Note: the PDK is modified. The flow below ran on ASAP7 with modified .lib files, in which the cells' delays, pin capacitances and power were randomly rescaled. The results are therefore not those of the original ASAP7. The other PDK files (.lef, .gds, wire RC) are unchanged.

<file path="config.mk">
export PLATFORM = asap7
export DESIGN_NAME = ssp_rx_fifo
export DESIGN_NICKNAME = d
export VERILOG_FILES = /design/src/rtl/ssp_pkg.sv /design/src/rtl/ssp_rx_fifo.sv
export SDC_FILE = /design/constraint.sdc
export NUM_CORES = 1
export LEC_CHECK = 0
export BUFFER_PORTS_ARGS = -buffer_cell BUFx2_ASAP7_75t_R
export CORE_ASPECT_RATIO = 1.1
export CORE_UTILIZATION = 59
export CORNER = TC
export CTS_BUF_LIST = BUFx8_ASAP7_75t_R
export DETAILED_ROUTE_END_ITERATION = 8
export PLACE_DENSITY = 0.81
export SYNTH_ARGS = -nofsm -noshare
export SYNTH_HDL_FRONTEND = slang
export SYNTH_SLANG_ARGS = --single-unit
export TC_NLDM_LIB_FILES = /design/modified/asap7sc7p5t_AO_RVT_TT_nldm_211120.lib /design/modified/asap7sc7p5t_INVBUF_RVT_TT_nldm_220122.lib /design/modified/asap7sc7p5t_OA_RVT_TT_nldm_211120.lib /design/modified/asap7sc7p5t_SIMPLE_RVT_TT_nldm_211120.lib /design/modified/asap7sc7p5t_SEQ_RVT_TT_nldm_220123.lib
export TNS_END_PERCENT = 10
</file>
<file path="constraint.sdc">
# times in ps, capacitances in fF
create_clock -name PCLK -period 640 [get_ports PCLK]
set_input_delay 64 -clock PCLK [delete_from_list [all_inputs] [get_ports PCLK]]
set_output_delay 64 -clock PCLK [all_outputs]
set_load 5 [all_outputs]
</file>
<file path="src/rtl/ssp_pkg.sv">
// Shared SSP constants used by the receive and transmit FIFOs.
// Data width, FIFO depth and the derived pointer width.
package ssp_pkg;

    localparam int SSP_DATA_W     = 8;
    localparam int SSP_FIFO_DEPTH = 4;
    localparam int SSP_PTR_W      = $clog2(SSP_FIFO_DEPTH);

endpackage

</file>
<file path="src/rtl/ssp_rx_fifo.sv">
// SSP receive FIFO: buffers received bytes for the processor.
// First-word fall-through head, full interrupt, sticky overrun.
module ssp_rx_fifo
    import ssp_pkg::*;
#(
    parameter int WIDTH = SSP_DATA_W,
    parameter int DEPTH = SSP_FIFO_DEPTH
) (
    input  logic             PCLK,
    input  logic             CLEAR_B,
    input  logic             PSEL,
    input  logic             PWRITE,
    input  logic [WIDTH-1:0] RxDATA,
    input  logic             LOGICREAD,
    output logic [WIDTH-1:0] PRDATA,
    output logic             SSPRXINTR,
    output logic             EMPTY,
    output logic             OVERRUN
);

    localparam int PW = $clog2(DEPTH);
    localparam int CW = $clog2(DEPTH + 1);

    logic [WIDTH-1:0] mem [DEPTH];
    logic [PW-1:0]    w_ptr;
    logic [PW-1:0]    r_ptr;
    logic [CW-1:0]    count;
    logic             ovr_q;
    logic             full;
    logic             pop;
    logic             push;
    logic             drop;

    // Flags and handshake qualifiers decoded from the occupancy count.
    always_comb begin
        full      = (count == CW'(DEPTH));
        EMPTY     = (count == '0);
        SSPRXINTR = full;
        OVERRUN   = ovr_q;
        pop       = PSEL & ~PWRITE & ~EMPTY;
        push      = LOGICREAD & (~full | pop);
        drop      = LOGICREAD & full & ~pop;
        PRDATA    = EMPTY ? '0 : mem[r_ptr];
    end

    // Pointers, occupancy count and sticky overrun flag.
    always_ff @(posedge PCLK or negedge CLEAR_B) begin
        if (!CLEAR_B) begin
            w_ptr <= '0;
            r_ptr <= '0;
            count <= '0;
            ovr_q <= 1'b0;
        end else begin
            if (push)
                w_ptr <= w_ptr + PW'(1);
            if (pop)
                r_ptr <= r_ptr + PW'(1);
            unique case ({push, pop})
                2'b10:   count <= count + CW'(1);
                2'b01:   count <= count - CW'(1);
                default: count <= count;
            endcase
            if (drop)
                ovr_q <= 1'b1;
            else if (pop)
                ovr_q <= 1'b0;
        end
    end

    // Storage array; cleared on reset so no stale byte survives.
    always_ff @(posedge PCLK or negedge CLEAR_B) begin
        if (!CLEAR_B) begin
            for (int i = 0; i < DEPTH; i++)
                mem[i] <= '0;
        end else if (push) begin
            mem[w_ptr] <= RxDATA;
        end
    end

endmodule

</file>
<file path="asap7_excerpts/config.mk">
# From asap7/config.mk (excerpt)
# A value set with ?= is a default, which the design's own settings replace.
export DONT_USE_CELLS          = *x1p*_ASAP7* *xp*_ASAP7*
export DONT_USE_CELLS          += SDF* ICG*
export PLACE_DENSITY ?= 0.60
export MIN_ROUTING_LAYER       ?= M2
export MIN_CLK_ROUTING_LAYER   ?= M4
export MAX_ROUTING_LAYER       ?= M7
</file>
<file path="asap7_excerpts/tech.lef">
# From asap7/lef/asap7_tech_1x_201209.lef (excerpt)
LAYER M1
  TYPE ROUTING ;
  DIRECTION VERTICAL ;
  PITCH 0.036 ;
  WIDTH 0.018 ;
END M1
LAYER M2
  TYPE ROUTING ;
  DIRECTION HORIZONTAL ;
  WIDTH 0.018 ;
  PITCH 0.045 0.036 ;
END M2
LAYER M3
  TYPE ROUTING ;
  DIRECTION VERTICAL ;
  PITCH 0.036 ;
  WIDTH 0.018 ;
END M3
LAYER M4
  TYPE ROUTING ;
  DIRECTION HORIZONTAL ;
  PITCH 0.048 ;
  WIDTH 0.024 ;
END M4
LAYER M5
  TYPE ROUTING ;
  DIRECTION VERTICAL ;
  PITCH 0.048 ;
  WIDTH 0.024 ;
END M5
LAYER M6
  TYPE ROUTING ;
  DIRECTION HORIZONTAL ;
  PITCH 0.064 ;
  WIDTH 0.032 ;
END M6
LAYER M7
  TYPE ROUTING ;
  DIRECTION VERTICAL ;
  PITCH 0.064 ;
  WIDTH 0.032 ;
  TYPE ROUTING ;
  DIRECTION VERTICAL ;
END M7
# From asap7/lef/asap7sc7p5t_28_R_1x_220121a.lef (excerpt)
SITE asap7sc7p5t
  CLASS CORE ;
  SIZE 0.054 BY 0.270 ;
END asap7sc7p5t
</file>
<file path="asap7_excerpts/setRC.tcl">
# From asap7/setRC.tcl (excerpt)
# Resistance in kohm and capacitance in fF, per um of wire. Final timing uses extracted values instead.
set_layer_rc -layer M2 -resistance 4.62311E-02 -capacitance 1.84542E-01
set_layer_rc -layer M3 -resistance 3.63251E-02 -capacitance 1.53955E-01
set_layer_rc -layer M4 -resistance 2.03083E-02 -capacitance 1.89434E-01
set_layer_rc -layer M5 -resistance 1.93005E-02 -capacitance 1.71593E-01
set_layer_rc -layer M6 -resistance 1.18619E-02 -capacitance 1.76146E-01
set_layer_rc -layer M7 -resistance 1.25311E-02 -capacitance 1.47030E-01
set_wire_rc -signal -resistance 3.23151E-02 -capacitance 1.73323E-01
set_wire_rc -clock -resistance 5.13971E-02 -capacitance 1.44549E-01
</file>
<file path="asap7_excerpts/modified/cells.lib">
/* modified .lib: these are not the original PDK's values */
/* Excerpt of the modified library that the flow read. It holds, for a selection of cell families,
   the type with the most instances after synthesis (run 1). Some cells of the worst setup path
   after layout (run 1) are included. Delay tables are given for some arcs of that path, cut to the
   rows and columns near its slews and loads. Where several tables fit an arc's edges, the slowest
   sets its delay; tables that set no delay on this path are left out. Further tables are examples,
   with their first few index points only. All files have the units and conditions of the first.
   Everything else is left out. */
/* /design/modified/asap7sc7p5t_AO_RVT_TT_nldm_211120.lib (modified) */
library (asap7sc7p5t_AO_RVT_TT_nldm_211120) {
  delay_model : table_lookup;
  capacitive_load_unit (1,ff);
  leakage_power_unit : "1pW";
  time_unit : "1ps";
  voltage_unit : "1V";
  nom_voltage : 0.7;
  lu_table_template (delay_template_7x7_x1) {
    variable_1 : input_net_transition;
    variable_2 : total_output_net_capacitance;
  }
  cell (AO21x1_ASAP7_75t_R) {
    area : 0.08748;
    leakage_power () {
      value : 124.973;
    }
    pin (Y) {
      direction : output;
      function : "(A1 * A2) + (B)";
      timing () {
        related_pin : "A1";
        timing_sense : positive_unate;
        timing_type : combinational;
        cell_rise (delay_template_7x7_x1) {
          index_1 ("5, 10, 20");
          index_2 ("0.72, 1.44");
          values ( \
            "19.3528, 23.1512", \
            "20.6387, 24.4353", \
            "23.0008, 26.8014" \
          );
        }
      }
    }
    pin (A1) {
      direction : input;
      capacitance : 0.683911;
    }
    pin (A2) {
      direction : input;
      capacitance : 0.701125;
    }
    pin (B) {
      direction : input;
      capacitance : 0.702007;
    }
  }
}
/* /design/modified/asap7sc7p5t_INVBUF_RVT_TT_nldm_220122.lib (modified) */
library (asap7sc7p5t_INVBUF_RVT_TT_nldm_211120) {
  lu_table_template (delay_template_7x7_x1) {
    variable_1 : input_net_transition;
    variable_2 : total_output_net_capacitance;
  }
  cell (BUFx2_ASAP7_75t_R) {
    area : 0.0729;
    leakage_power () {
      value : 162.347;
    }
    pin (Y) {
      direction : output;
      function : "A";
      timing () {
        related_pin : "A";
        timing_sense : positive_unate;
        timing_type : combinational;
        cell_rise (delay_template_7x7_x1) {
          index_1 ("10, 20");
          index_2 ("1.44, 2.88, 5.76, 11.52");
          values ( \
            "18.9382, 22.2233, 28.3809, 39.8884", \
            "22.2077, 25.515, 31.5351, 43.0399" \
          );
        }
      }
    }
    pin (A) {
      direction : input;
      capacitance : 0.82279;
    }
  }
  cell (INVx1_ASAP7_75t_R) {
    area : 0.04374;
    leakage_power () {
      value : 57.2979;
    }
    pin (Y) {
      direction : output;
      function : "!A";
      timing () {
        related_pin : "A";
        timing_sense : negative_unate;
        timing_type : combinational;
        cell_rise (delay_template_7x7_x1) {
          index_1 ("5, 10, 20");
          index_2 ("0.72, 1.44");
          values ( \
            "6.00922, 8.56189", \
            "7.56844, 10.1058", \
            "10.0861, 13.2837" \
          );
        }
      }
    }
    pin (A) {
      direction : input;
      capacitance : 0.954689;
    }
  }
}
/* /design/modified/asap7sc7p5t_OA_RVT_TT_nldm_211120.lib (modified) */
library (asap7sc7p5t_OA_RVT_TT_nldm_211120) {
  lu_table_template (delay_template_7x7_x1) {
    variable_1 : input_net_transition;
    variable_2 : total_output_net_capacitance;
  }
  power_lut_template (power_template_7x7_x1) {
    variable_1 : input_transition_time;
    variable_2 : total_output_net_capacitance;
  }
  cell (OA21x2_ASAP7_75t_R) {
    area : 0.10206;
    leakage_power () {
      value : 184.935;
    }
    pin (Y) {
      direction : output;
      function : "(A1 * B) + (A2 * B)";
      timing () {
        related_pin : "B";
        timing_sense : positive_unate;
        timing_type : combinational;
        when : "(A1 * !A2)";
        cell_rise (delay_template_7x7_x1) {
          index_1 ("40, 80, 160");
          index_2 ("1.44, 2.88");
          values ( \
            "25.7798, 29.0487", \
            "31.1456, 34.5035", \
            "38.6429, 42.1599" \
          );
        }
      }
      internal_power () {
        related_pin : "B";
        when : "(!A1 * A2)";
        rise_power (power_template_7x7_x1) {
          index_1 ("5, 10");
          index_2 ("1.44, 2.88, 5.76");
          values ( \
            "0.202526, 0.212313, 0.222242", \
            "0.198208, 0.2077, 0.217883" \
          );
        }
      }
    }
    pin (A1) {
      direction : input;
      capacitance : 0.599059;
    }
    pin (A2) {
      direction : input;
      capacitance : 0.631682;
    }
    pin (B) {
      direction : input;
      capacitance : 0.618466;
    }
  }
}
/* /design/modified/asap7sc7p5t_SIMPLE_RVT_TT_nldm_211120.lib (modified) */
library (asap7sc7p5t_SIMPLE_RVT_TT_nldm_211120) {
  lu_table_template (delay_template_7x7_x1) {
    variable_1 : input_net_transition;
    variable_2 : total_output_net_capacitance;
  }
  power_lut_template (power_template_7x7_x1) {
    variable_1 : input_transition_time;
    variable_2 : total_output_net_capacitance;
  }
  cell (AND2x4_ASAP7_75t_R) {
    area : 0.1458;
    pin (Y) {
      direction : output;
      function : "(A * B)";
      timing () {
        related_pin : "A";
        timing_sense : positive_unate;
        timing_type : combinational;
        cell_fall (delay_template_7x7_x1) {
          index_1 ("40, 80");
          index_2 ("2.88, 5.76");
          values ( \
            "36.1624, 39.7311", \
            "47.105, 51.0539" \
          );
        }
      }
    }
    pin (A) {
      direction : input;
      capacitance : 1.1967;
    }
    pin (B) {
      direction : input;
      capacitance : 1.15411;
    }
  }
  cell (AND3x1_ASAP7_75t_R) {
    area : 0.08748;
    leakage_power () {
      value : 151.14;
    }
    pin (Y) {
      direction : output;
      function : "(A * B * C)";
    }
    pin (A) {
      direction : input;
      capacitance : 0.690013;
    }
    pin (B) {
      direction : input;
      capacitance : 0.647028;
    }
    pin (C) {
      direction : input;
      capacitance : 0.646179;
    }
  }
  cell (NAND2x1_ASAP7_75t_R) {
    area : 0.08748;
    leakage_power () {
      value : 149.626;
    }
    pin (Y) {
      direction : output;
      function : "(!A) + (!B)";
    }
    pin (A) {
      direction : input;
      capacitance : 1.34665;
    }
    pin (B) {
      direction : input;
      capacitance : 1.34685;
    }
  }
  cell (NAND2x2_ASAP7_75t_R) {
    area : 0.1458;
    pin (Y) {
      direction : output;
      function : "(!A) + (!B)";
      timing () {
        related_pin : "B";
        timing_sense : negative_unate;
        timing_type : combinational;
        cell_rise (delay_template_7x7_x1) {
          index_1 ("10, 20, 40");
          index_2 ("5.76, 11.52, 23.04");
          values ( \
            "22.4902, 36.0589, 62.8396", \
            "26.6776, 40.1873, 67.1338", \
            "35.1961, 49.1538, 75.8564" \
          );
        }
      }
    }
    pin (A) {
      direction : input;
      capacitance : 2.61399;
    }
    pin (B) {
      direction : input;
      capacitance : 2.77375;
    }
  }
  cell (NOR2x1_ASAP7_75t_R) {
    area : 0.08748;
    leakage_power () {
      value : 94.3722;
    }
    pin (Y) {
      direction : output;
      function : "(!A * !B)";
      timing () {
        related_pin : "A";
        timing_sense : negative_unate;
        timing_type : combinational;
        cell_rise (delay_template_7x7_x1) {
          index_1 ("5, 10");
          index_2 ("0.72, 1.44, 2.88");
          values ( \
            "7.02708, 9.15136, 13.3362", \
            "8.16553, 10.3066, 14.5132" \
          );
        }
      }
    }
    pin (A) {
      direction : input;
      capacitance : 1.39189;
    }
    pin (B) {
      direction : input;
      capacitance : 1.41388;
    }
  }
  cell (OR3x1_ASAP7_75t_R) {
    area : 0.08748;
    leakage_power () {
      value : 84.9564;
    }
    pin (Y) {
      direction : output;
      function : "(A) + (B) + (C)";
      timing () {
        related_pin : "A";
        timing_sense : positive_unate;
        timing_type : combinational;
        cell_rise (delay_template_7x7_x1) {
          index_1 ("5, 10, 20");
          index_2 ("0.72, 1.44");
          values ( \
            "15.6995, 19.3107", \
            "17.6769, 21.2812", \
            "21.0694, 24.6824" \
          );
        }
      }
      internal_power () {
        related_pin : "C";
        rise_power (power_template_7x7_x1) {
          index_1 ("5, 10");
          index_2 ("0.72, 1.44");
          values ( \
            "0.168081, 0.175114", \
            "0.161884, 0.168786" \
          );
        }
      }
    }
    pin (A) {
      direction : input;
      capacitance : 0.632915;
    }
    pin (B) {
      direction : input;
      capacitance : 0.591776;
    }
    pin (C) {
      direction : input;
      capacitance : 0.592082;
    }
  }
  cell (TIEHIx1_ASAP7_75t_R) {
    area : 0.04374;
    leakage_power () {
      value : 0.938211;
    }
    pin (H) {
      direction : output;
      function : "1";
    }
  }
  cell (XNOR2x1_ASAP7_75t_R) {
    area : 0.17496;
    leakage_power () {
      value : 199.819;
    }
    pin (Y) {
      direction : output;
      function : "(A * B) + (!A * !B)";
      timing () {
        related_pin : "A";
        timing_sense : positive_unate;
        timing_type : combinational;
        when : "B";
        cell_rise (delay_template_7x7_x1) {
          index_1 ("5, 10");
          index_2 ("0.72, 1.44");
          values ( \
            "23.8254, 26.5113", \
            "25.5998, 28.1675" \
          );
        }
      }
    }
    pin (A) {
      direction : input;
      capacitance : 2.11219;
    }
    pin (B) {
      direction : input;
      capacitance : 2.10773;
    }
  }
}
/* /design/modified/asap7sc7p5t_SEQ_RVT_TT_nldm_220123.lib (modified) */
library (asap7sc7p5t_SEQ_RVT_TT_nldm_220123) {
  lu_table_template (delay_template_7x7) {
    variable_1 : input_net_transition;
    variable_2 : total_output_net_capacitance;
  }
  power_lut_template (passive_power_template_7x1) {
    variable_1 : input_transition_time;
  }
  cell (DFFASRHQNx1_ASAP7_75t_R) {
    area : 0.37908;
    leakage_power () {
      value : 227.958;
    }
    pin (QN) {
      direction : output;
      function : "IQN";
      timing () {
        related_pin : "CLK";
        timing_sense : non_unate;
        timing_type : rising_edge;
        cell_fall (delay_template_7x7) {
          index_1 ("10, 20");
          index_2 ("2.88, 5.76, 11.52, 23.04");
          values ( \
            "70.3243, 84.022, 106.074, 145.622", \
            "73.7523, 87.4525, 109.506, 149.056" \
          );
        }
      }
    }
    pin (CLK) {
      direction : input;
      capacitance : 0.657317;
      internal_power () {
        when : "(!D * !RESETN * !SETN * !QN)";
        rise_power (passive_power_template_7x1) {
          index_1 ("5, 10, 20");
          values ( \
            "0.283035, 0.279954, 0.274782" \
          );
        }
      }
    }
    pin (D) {
      direction : input;
      capacitance : 0.797584;
    }
    pin (RESETN) {
      direction : input;
      capacitance : 1.0505;
    }
    pin (SETN) {
      direction : input;
      capacitance : 1.53282;
    }
    ff (IQN,IQNN) {
      clear : "!SETN";
      clocked_on : "CLK";
      next_state : "!D";
      preset : "!RESETN";
    }
  }
}
</file>
Results with the modified .lib:
# Cells and area after synthesis (run 1), for the excerpt's cell types
# synth_cells_by_type
cell	count	area_um2
INVx1	41	1.793
DFFASRHQNx1	40	15.163
OA21x2	25	2.552
OR3x1	21	1.837
AND3x1	20	1.750
AO21x1	20	1.750
NAND2x1	20	1.750
BUFx2	11	0.802
XNOR2x1	2	0.350
NOR2x1	2	0.175
AND2x4	1	0.146
NAND2x2	1	0.146
TIEHIx1	1	0.044
types not in the excerpt (14)	34	4.039
all cells	239	32.295

# Slew, load and delay along the final worst setup path (run 1)
# Extracted parasitics: loads include the wires, and delays are computed at the effective capacitance, not at the whole load.
# layout_launch
kind	register to output
launch_clock_arrival_ps	51.4
# layout_path_arcs
cell	arc	edge_in_out	wire_delay_in_ps	input_transition_ps	load_fF	arc_delay_ps
DFFASRHQNx1	CLK -> QN	rise -> fall	0.0	18.8	7.45	92.9
AND2x4	A -> Y	fall -> fall	1.1	71.8	4.21	46.5
NAND2x2	B -> Y	fall -> rise	0.3	16.5	10.59	35.7
OA21x2	B -> Y	rise -> rise	1.5	84.0	1.47	31.5
BUFx2	A -> Y	rise -> rise	0.2	12.1	5.15	27.5
# layout_capture
t_arrival_ps	289.2
required_ps	576.0
slack_ps	286.8

Results with the modified .lib:
==> results.md, run 1 <==
* WHS at 46.6 ps
* Gpl congestion at 0.550
* Max_slew headroom at 21.9%
* DR WL M4 at 66 microns
* Die area at 88.4 sq um
* Core area at 53.1 sq um
* Max-cap viol count at 0
* Outcome: complete, no violations
* Crit path kind: reg -> out
* Post-CTS Hold Buffers at 0
* Final critical-path required period at 353 ps
* Syn Inst Count at 239
* FMAX at 2830 MHz
* Pre-Repair DR Iteration Count at 3
* Leakage dissipation at 25.0 nW
* Flop pwr share at 31.4%
* Slew @ Worst Pin at 250 ps
* Final setup viols at 0
* Largest net degree at the start of global routing at 41
* Iter 0 DRT Violations at 44
* Top sig layer: M5
* GRT overflow at 0
* Die Span Y at 9.76 microns
* Most common cell in the netlist: INVx1
* Proportion of layout cells with a drive suffix above 1 at 28.5%
* Max Slew Vio Count at 0
* CTS H-tree depth at 2
* Row cnt at 28
* Drt wl/cell at 1.67 microns
* Cell area after synthesis at 32.3 sq um
* Antenna-violating nets left at 0
* Post-synthesis sequential area ratio at 47.0%
* Net Switching at 203 uW
* Final WL at 590 microns
* # fillers at 301
* ANT cells at 0
* IO buf count at 23
* Internal at 332 uW
* Clock share of power at 14.6%
* Dominant synthesized flop cell: DFFASRHQNx1
* Netlist cell types at 27
* Initial Util at 60.9%
* Crit start category: flop
* CP arrival at 289 ps
* Vias at 2,282
* GRT Total Usage at 8.62%
* Hold Crit Class: in -> async
* Max incr delay on CP at 93 ps
* CP Cell Sequence: AND2x4 -> NAND2x2 -> OA21x2 -> BUFx2
* Yosys top cell area share at 47.0%
* Commonest cells post-synth: INVx1, DFFASRHQNx1, OA21x2, OR3x1
* Required @ worst endpoint at 576 ps
* Via density per instance at 6.45
* Critical path's top delay family: flip-flops
* Crit-path slowest cell: DFFASRHQNx1
* Post-route design area at 37.6 sq um
* Net Sw Frac at 38.0%
* Worst-path clk slew at 19 ps
* Final Hold Vio Count at 0
* IO Count at 24
* Global-route wire length before repair at 959 microns
* Comb power frac at 54.0%
* M2 wire length at 189 microns
* Worst IR Drop VDD at 0.00348 V
* Clk root buf: BUFx8
* CTS tree: done
* Die width at 9.05 microns
* Synth Area per Inst at 0.135 sq um
* Largest cells by area after synthesis: DFFASRHQNx1, OA21x2, OA211x2, OR3x1, INVx1
* Period utilization at 55.2%
* P per Cell Area at 14,300 nW/um^2
* DP HPWL at 428 microns
* Crit path capture type: output pin
* Area leader, netlist: DFFASRHQNx1
* Number of global-route vias before repair at 2,093
* Async set-or-reset flop fraction in the synthesized netlist at 100%
* Final routed DRC violation total at 0
* Crit Path Max Fanout at 9
* Bufs and invs on worst path at 1
* CTS resizes at 0
* Post-synthesis register bit count at 40
* Layout area overhead at 16.3%
* Synthesis warning total at 1
* M3 wire len at 319 microns
* Cell Area, Placed at 36.5 sq um
* Nets@finish at 310
* Clk Latency, worst-skew pair at 51 ps
* RSZ-0062 raised after global routing: no
* Post-Route Utilization at 70.8%
* Post-CTS Setup Inserts at 0
* Clock skew at 3.33 ps
* Deepest clock path buffer count at 2
* Fin Setup TNS at 0 ps
* Clock sink count at 40
* Total CTS buffers at 5
==> area by class of cell <==
cell class                      instances  area, sq um  share of cell area (%)
Sequential cell                        40         15.2                    40.4
Inverter                               42         1.88                    5.01
Clock inverter                          3        0.175                   0.466
Timing Repair Buffer                   24         1.76                    4.70
Tap cell                               56         1.63                    4.35
Multi-Input combinational cell        144         14.3                    38.1
Clock buffer                            5        0.875                    2.33
Tie cell                               40         1.75                    4.66
==> per-layer routing <==
metal	up-vias	GRT usage [%]
M7	-	0
M6	0	0
M5	0	2.32
M4	16	2.51
M3	147	18.7
M2	1248	18.3
M1	871	-
==> sequential cells by signal, summed over array words and instances, names as in the netlist <==
name	cells
mem	32
count	3
r_ptr	2
w_ptr	2
OVERRUN	1
==> power groups by stage <==
stage | registers (mW) | logic (mW) | clock network [mW]
6_report | 0.168 | 0.289 | 0.0781
5_1_grt | 0.171 | 0.299 | 0.0807
4_1_cts | 0.168 | 0.289 | 0.0785
3_5_place_dp | 0.171 | 0.288 | 0
3_3_place_gp | 0.170 | 0.287 | 0
2_1_floorplan | 0.164 | 0.250 | 0
==> placed cells by master, fill, tap and decap left out, drive strengths merged, types with 2 or more instances in the layout <==
cell and count:
INV 45, DFFASRHQN 40, TIEHI 40, BUF 29
OA21 25, OR3 21, NAND2 21, AND3 20
AO21 20, OA211 18, AND2 3, XNOR2 3
NOR2 2, XOR2 2, OAI21 2, OR4 2
==> cell families (layout without fill, tap and decap cells) <==
kind of cell / Yosys count / in the layout / synth area share [%]
buffers and inverters: 54 / 74 / 8.58
AND/OR/NAND/NOR: 72 / 72 / 20.1
flip-flops: 40 / 40 / 47.0
XOR/XNOR: 5 / 5 / 2.57
other: 1 / 40 / 0.135
AO/OA/AOI/OAI: 67 / 67 / 21.6
==> final timing paths <==
kind / from / end / slack, ps / depth (start not counted)
worst max register to register: count[0] / r_ptr[1] / 318 / 6
worst max-delay path: count[0] / PRDATA[3] / 287 / 4
max in group asynchronous: CLEAR_B / mem[19] / 531 / 1
worst min-delay path: CLEAR_B / OVERRUN / 47 / 1
worst min register to register: mem[3] / mem[3] / 71 / 2
min in group PCLK: RxDATA[6] / mem[30] / 55 / 3
==> worst reg2reg max path: cells and delay by family (launching register included) <==
kind | cells | stage delay, ps
xor gates and xnor gates | 1 | 19
buffers and inverters | 1 | 14
DFF | 1 | 93
and+or+nand+nor | 4 | 172
==> stage by stage <==
step	std cells	total power, mW	setup slack [ps]
floorplan	278	0.414	337
global placement	346	0.457	325
detailed placement	346	0.459	325
CTS	354	0.536	288
global route	354	0.550	279
finish	354	0.536	287
Power figures use the tool's default switching activity.
==> run 2, diff against run 1 <==
--- a/config.mk
+++ b/config.mk
@@ -7,11 +7,11 @@
 export LEC_CHECK = 0
 export BUFFER_PORTS_ARGS = -buffer_cell BUFx2_ASAP7_75t_R
 export CORE_ASPECT_RATIO = 1.1
-export CORE_UTILIZATION = 59
+export CORE_UTILIZATION = 55
 export CORNER = TC
 export CTS_BUF_LIST = BUFx8_ASAP7_75t_R
 export DETAILED_ROUTE_END_ITERATION = 8
-export PLACE_DENSITY = 0.81
+export PLACE_DENSITY = 0.79
 export SYNTH_ARGS = -nofsm -noshare
 export SYNTH_HDL_FRONTEND = slang
 export SYNTH_SLANG_ARGS = --single-unit
==> constraint.sdc (replaced) <==
# times in ps, capacitances in fF
create_clock -name PCLK -period 300 [get_ports PCLK]
set_input_delay 30 -clock PCLK [delete_from_list [all_inputs] [get_ports PCLK]]
set_output_delay 30 -clock PCLK [all_outputs]
set_load 5 [all_outputs]
Results with the modified .lib:
==> results.md, run 2 (synthesized netlist as in run 1, its figures left out) <==
* Crit Path Max Fanout at 8
* Crit path kind: reg -> out
* CTS tree: done
* Drt wl/cell at 1.80 microns
* CP arrival at 267 ps
* WHS at 21.7 ps
* Proportion of layout cells with a drive suffix above 1 at 31.7%
* Die width at 9.31 microns
* GR peak layer: M3
* Commonest non-fill, non-tap cells in the layout: INVx1, DFFASRHQNx1, TIEHIx1, OA21x2, OR3x1
* Global-route wire length before repair at 1020 microns
* Total CTS buffers at 5
* IO Count at 24
* Worst R2R Path Depth at 6
* Final WL at 666 microns
* Worst IR Drop VDD at 0.00929 V
* Crit-path slowest cell: DFFASRHQNx1
* Worst-path clk slew at 20 ps
* Max-cap viol count at 0
* Crit start category: flop
* Net Sw Frac at 36.5%
* Die area at 93.4 sq um
* Most common cell after layout, fill and taps aside: INVx1
* Final setup viols at 0
* Initial Util at 57.0%
* GRT Total Usage at 8.75%
* Slew @ Worst Pin at 239 ps
* Reg with most FFs: mem
* Deepest clock path buffer count at 2
* Post-CTS Hold Buffers at 0
* Cell Count, Final, Fillers Out at 370
* Iter 0 DRT Violations at 72
* Outcome: complete, no violations
* Comb power frac at 59.3%
* Reg2reg end: mem[17]
* Net Switching at 454 uW
* Hold Path Cell Cnt at 3
* Antenna-violating nets left at 0
* Vias at 2,377
* Period utilization at 99.1%
* Leakage dissipation at 28.3 nW
* Internal at 789 uW
* Final routed DRC violation total at 0
* # fillers at 310
* Max incr delay on CP at 65 ps
* Biggest regs: mem (32), count (3)
* Crit path from: r_ptr[0]
* Flop2flop setup slack at 21 ps
* DP HPWL at 454 microns
* Crit path capture type: output pin
* GRT M4 Usage at 2.22%
* Layout area overhead at 21.8%
* Clk root buf: BUFx8
* Core area at 56.7 sq um
* Register area at 15.2 sq um
* Clock share of power at 13.0%
* RSZ-0062 raised after global routing: yes
* Final Hold Vio Count at 0
* FMAX at 3360 MHz
* Area of the multi-input gates at 14.3 sq um
* Bufs and invs on worst path at 3
* Clk Latency, worst-skew pair at 52 ps
* P per Cell Area at 31,600 nW/um^2
* ANT cells at 0
* Pre-Repair DR Iteration Count at 4
* Final critical-path required period at 297 ps
* Max Slew Vio Count at 0
* Hold Path Origin: RxDATA[4]
* Row cnt at 29
* Clock sink count at 40
* Max_slew headroom at 25.2%
* GRT overflow at 0
* M2 Use GR at 18.0%
* Worst r2r src: count[0]
* Clock skew at 3.45 ps
* Overall Power at 1.24 mW
* Nets@finish at 325
* Die Span Y at 10.0 microns
* GRT M3 Usage at 19.6%
* Post-Route Utilization at 69.5%
* Largest net degree at the start of global routing at 41
* IO buf count at 23
* Required @ worst endpoint at 270 ps
* Gpl congestion at 0.536
* Via density per instance at 6.42
* Hold Path End: mem[28]
* CP Cell Sequence: BUFx6f -> BUFx6f -> NAND2x1 -> OA211x2 -> OA21x2 -> BUFx2
* Flop pwr share at 27.6%
* Number of global-route vias before repair at 2,123
* Cells after DPL at 357
* Most frequent cell on the critical path: BUFx6f
* CTS H-tree depth at 2
* Fin Setup TNS at 0 ps
* Critical path's top delay family: buffers and inverters
* Hold Crit Class: in -> reg
* Max reg flops at 32
-- run 2: cell types whose count changed in the layout (fill, tap and decap cells not counted), sizes merged --
cell,previous run,this run
INV,45,44
BUF,29,44
-- run 2: final cells by class --
| cell class | count | area share, % |
|---|---|---|
| flip-flops and latches | 40 | 38.5 |
| well taps | 58 | 4.30 |
| multi-input cells | 144 | 36.4 |
| clock inverters | 2 | 0.259 |
| tie cells | 40 | 4.45 |
| inverters | 42 | 4.78 |
| clock buffers | 5 | 2.22 |
| repair buffers | 39 | 9.08 |
-- run 2: worst max-delay path by stage --
stage / end / cells past startpoint
3_3_place_gp: r_ptr[1] / 6
5_1_grt: PRDATA[1] / 6
4_1_cts: PRDATA[2] / 4
2_1_floorplan: r_ptr[1] / 6
3_5_place_dp: mem[27] / 5
6_report: PRDATA[1] / 6
-- run 2: worst min-delay path, delay by kind of cell --
kind	cells	cell delay, ps
AO/OA/AOI/OAI	1	22
buffers and inverters	1	18
AND/OR/NAND/NOR	1	18
-- run 2: through the flow --
stage | cell area, sq um | setup slack [ps]
after floorplan | 34.0 | -1.13
after global placement | 37.4 | 30.9
after detailed placement | 37.4 | 26.8
after CTS | 38.6 | 1.66
after global routing | 39.4 | -3.89
final | 39.4 | 2.62
-- run 2: repair_timing --
item	in CTS	in global routing
setup buffers	2	2
cloned	0	3
endpoints found under the setup margin	8	8
gates resized for setup	0	13
-- run 2: power by group through the flow --
stage | Clock, mW | Sequential [mW] | Combinational (mW)
after floorplan | 0 | 0.350 | 0.534
after global placement | 0 | 0.350 | 0.660
after detailed placement | 0 | 0.352 | 0.664
after CTS | 0.162 | 0.345 | 0.677
after global routing | 0.167 | 0.347 | 0.761
final | 0.162 | 0.343 | 0.737
-- run 2: layer usage --
layer / vias up / wire (microns)
M7: - / 0
M6: 0 / 0
M5: 0 / 16
M4: 15 / 75
M3: 172 / 357
M2: 1290 / 217
M1: 900 / -
==> run 3, diff against run 2 <==
--- a/config.mk
+++ b/config.mk
@@ -7,6 +7,7 @@
 export LEC_CHECK = 0
 export BUFFER_PORTS_ARGS = -buffer_cell BUFx2_ASAP7_75t_R
 export CORE_ASPECT_RATIO = 1.1
+export CORE_MARGIN = 2.5
 export CORE_UTILIZATION = 55
 export CORNER = TC
 export CTS_BUF_LIST = BUFx8_ASAP7_75t_R
Results with the modified .lib:
==> results.md, run 3 (synthesized netlist as in run 1, its figures left out) <==
* Outcome: finished with violations
* Failing checks: setup timing
* DR WL M4 at 89 microns
* Crit path kind: reg -> out
* Register area at 15.2 sq um
* Final critical-path required period at 301 ps
* Iter 0 DRT Violations at 92
* Max reg flops at 32
* Vias at 2,409
* Total CTS buffers at 5
* Clock share of power at 13.7%
* Clk Latency, worst-skew pair at 52 ps
* Max Slew Vio Count at 0
* RSZ-0062 raised after global routing: yes
* Layout area overhead at 20.9%
* Final setup viols at 1
* Clock skew at 3.46 ps
* Row cnt at 29
* Net Sw Frac at 36.9%
* Largest net degree at the start of global routing at 41
* DP HPWL at 471 microns
* Net Switching at 452 uW
* Antenna-violating nets left at 0
* Die area at 160 sq um
* Area of the multi-input gates at 14.3 sq um
* CP arrival at 271 ps
* GRT Total Usage at 5.12%
* Deepest clock path buffer count at 2
* Internal at 774 uW
* Commonest non-fill, non-tap cells in the layout: INVx1, DFFASRHQNx1, TIEHIx1, OA21x2, OR3x1
* Comb power frac at 58.0%
* FMAX at 3320 MHz
* Gpl congestion at 0.537
* Reg with most FFs: mem
* WHS at 19.9 ps
* Initial Util at 57.0%
* Drt wl/cell at 1.81 microns
* Slew @ Worst Pin at 232 ps
* Fin worst setup slack at -0.804 ps
* CTS tree: done
* Biggest regs: mem (32), count (3)
* Core area at 56.7 sq um
* Final routed DRC violation total at 0
* Crit-path slowest cell: DFFASRHQNx1
* P per Cell Area at 31,400 nW/um^2
* M2 wire length at 215 microns
* Crit start category: flop
* Die Span Y at 13.0 microns
* Worst IR Drop VDD at 0.00674 V
* M3 wire len at 345 microns
* Final Hold Vio Count at 0
* Max-cap viol count at 0
* Crit Path Max Fanout at 16
* IO Count at 24
* Flop2flop setup slack at 7 ps
* Flop pwr share at 28.3%
* Clk root buf: BUFx8
* CP Cell Sequence: BUFx4 -> NAND2x1 -> OA211x2 -> OA21x2 -> BUFx2
* Worst-path clk slew at 19 ps
* Nets@finish at 324
* Leakage dissipation at 27.7 nW
* Die width at 12.3 microns
* Period utilization at 100%
* GRT overflow at 0
* Clock sink count at 40
* Max incr delay on CP at 76 ps
* Pre-Repair DR Iteration Count at 3
* IO buf count at 23
* # fillers at 336
* Hold Crit Class: in -> reg
* Proportion of layout cells with a drive suffix above 1 at 31.8%
* Number of global-route vias before repair at 2,158
* Via density per instance at 6.53
* Required @ worst endpoint at 270 ps
* Global-route wire length before repair at 1060 microns
* Crit path capture type: output pin
* Fin Setup TNS at -0.804 ps
* Max_slew headroom at 27.5%
* Post-CTS Hold Buffers at 0
* Final WL at 669 microns
* CTS H-tree depth at 2
* Post-Route Utilization at 68.9%
* Most common cell after layout, fill and taps aside: INVx1
* ANT cells at 0
-- run 3: layout make-up --
class | count | share of cell area [%]
clock buffers | 5 | 2.24
clock inverters | 2 | 0.374
inverters | 42 | 4.82
multi-input cells | 144 | 36.7
flip-flops and latches | 40 | 38.8
well taps | 58 | 4.33
tie cells | 40 | 4.48
repair buffers | 38 | 8.22
-- run 3: final timing paths --
| check | from | to | cells past startpoint |
|---|---|---|---|
| max | r_ptr[0] | PRDATA[1] | 5 |
| min | RxDATA[5] | mem[21] | 3 |
| max reg2reg | count[2] | mem[24] | 4 |
| min reg2reg | mem[2] | mem[2] | 2 |
| max in group asynchronous | CLEAR_B | count[1] | 1 |
| min in group asynchronous | CLEAR_B | mem[22] | 1 |
-- run 3: critical path: cells and delay by family (launching register included) --
family          cells  cell delay [ps]
buf+inv             2               75
flops               1               76
simple gates        1               13
compound gates      2               53
-- run 3: repair_timing --
| item | in CTS | in global routing |
|---|---|---|
| resized for setup | 2 | 6 |
| cloned | 0 | 1 |
| setup endpoints to repair | 8 | 8 |
| setup buffers | 3 | 1 |
| pin swaps | 0 | 0 |
-- run 3: power groups by stage --
stage / combinational, mW / clock [mW] / sequential (mW)
detailed placement: 0.662 / 0 / 0.356
floorplan: 0.534 / 0 / 0.350
finish: 0.711 / 0.168 / 0.347
global placement: 0.658 / 0 / 0.354
CTS: 0.687 / 0.168 / 0.346
global route: 0.740 / 0.173 / 0.351
-- run 3: stage by stage --
stage	setup WS [ps]	area (sq um)	total power [mW]	instances
floorplan	-1.13	34.0	0.884	278
global placement	14.1	37.4	1.01	357
detailed placement	10.7	37.4	1.02	357
CTS	0.494	38.8	1.20	367
global route	-7.11	39.0	1.26	369
finish	-0.804	39.0	1.23	369
-- run 3: routing by layer --
layer	GRT usage (%)	part of all wire, %
M4	1.97	13
M3	10.7	52
M6	0	0
M7	0	0
M5	1.26	2.7
M2	10.8	32
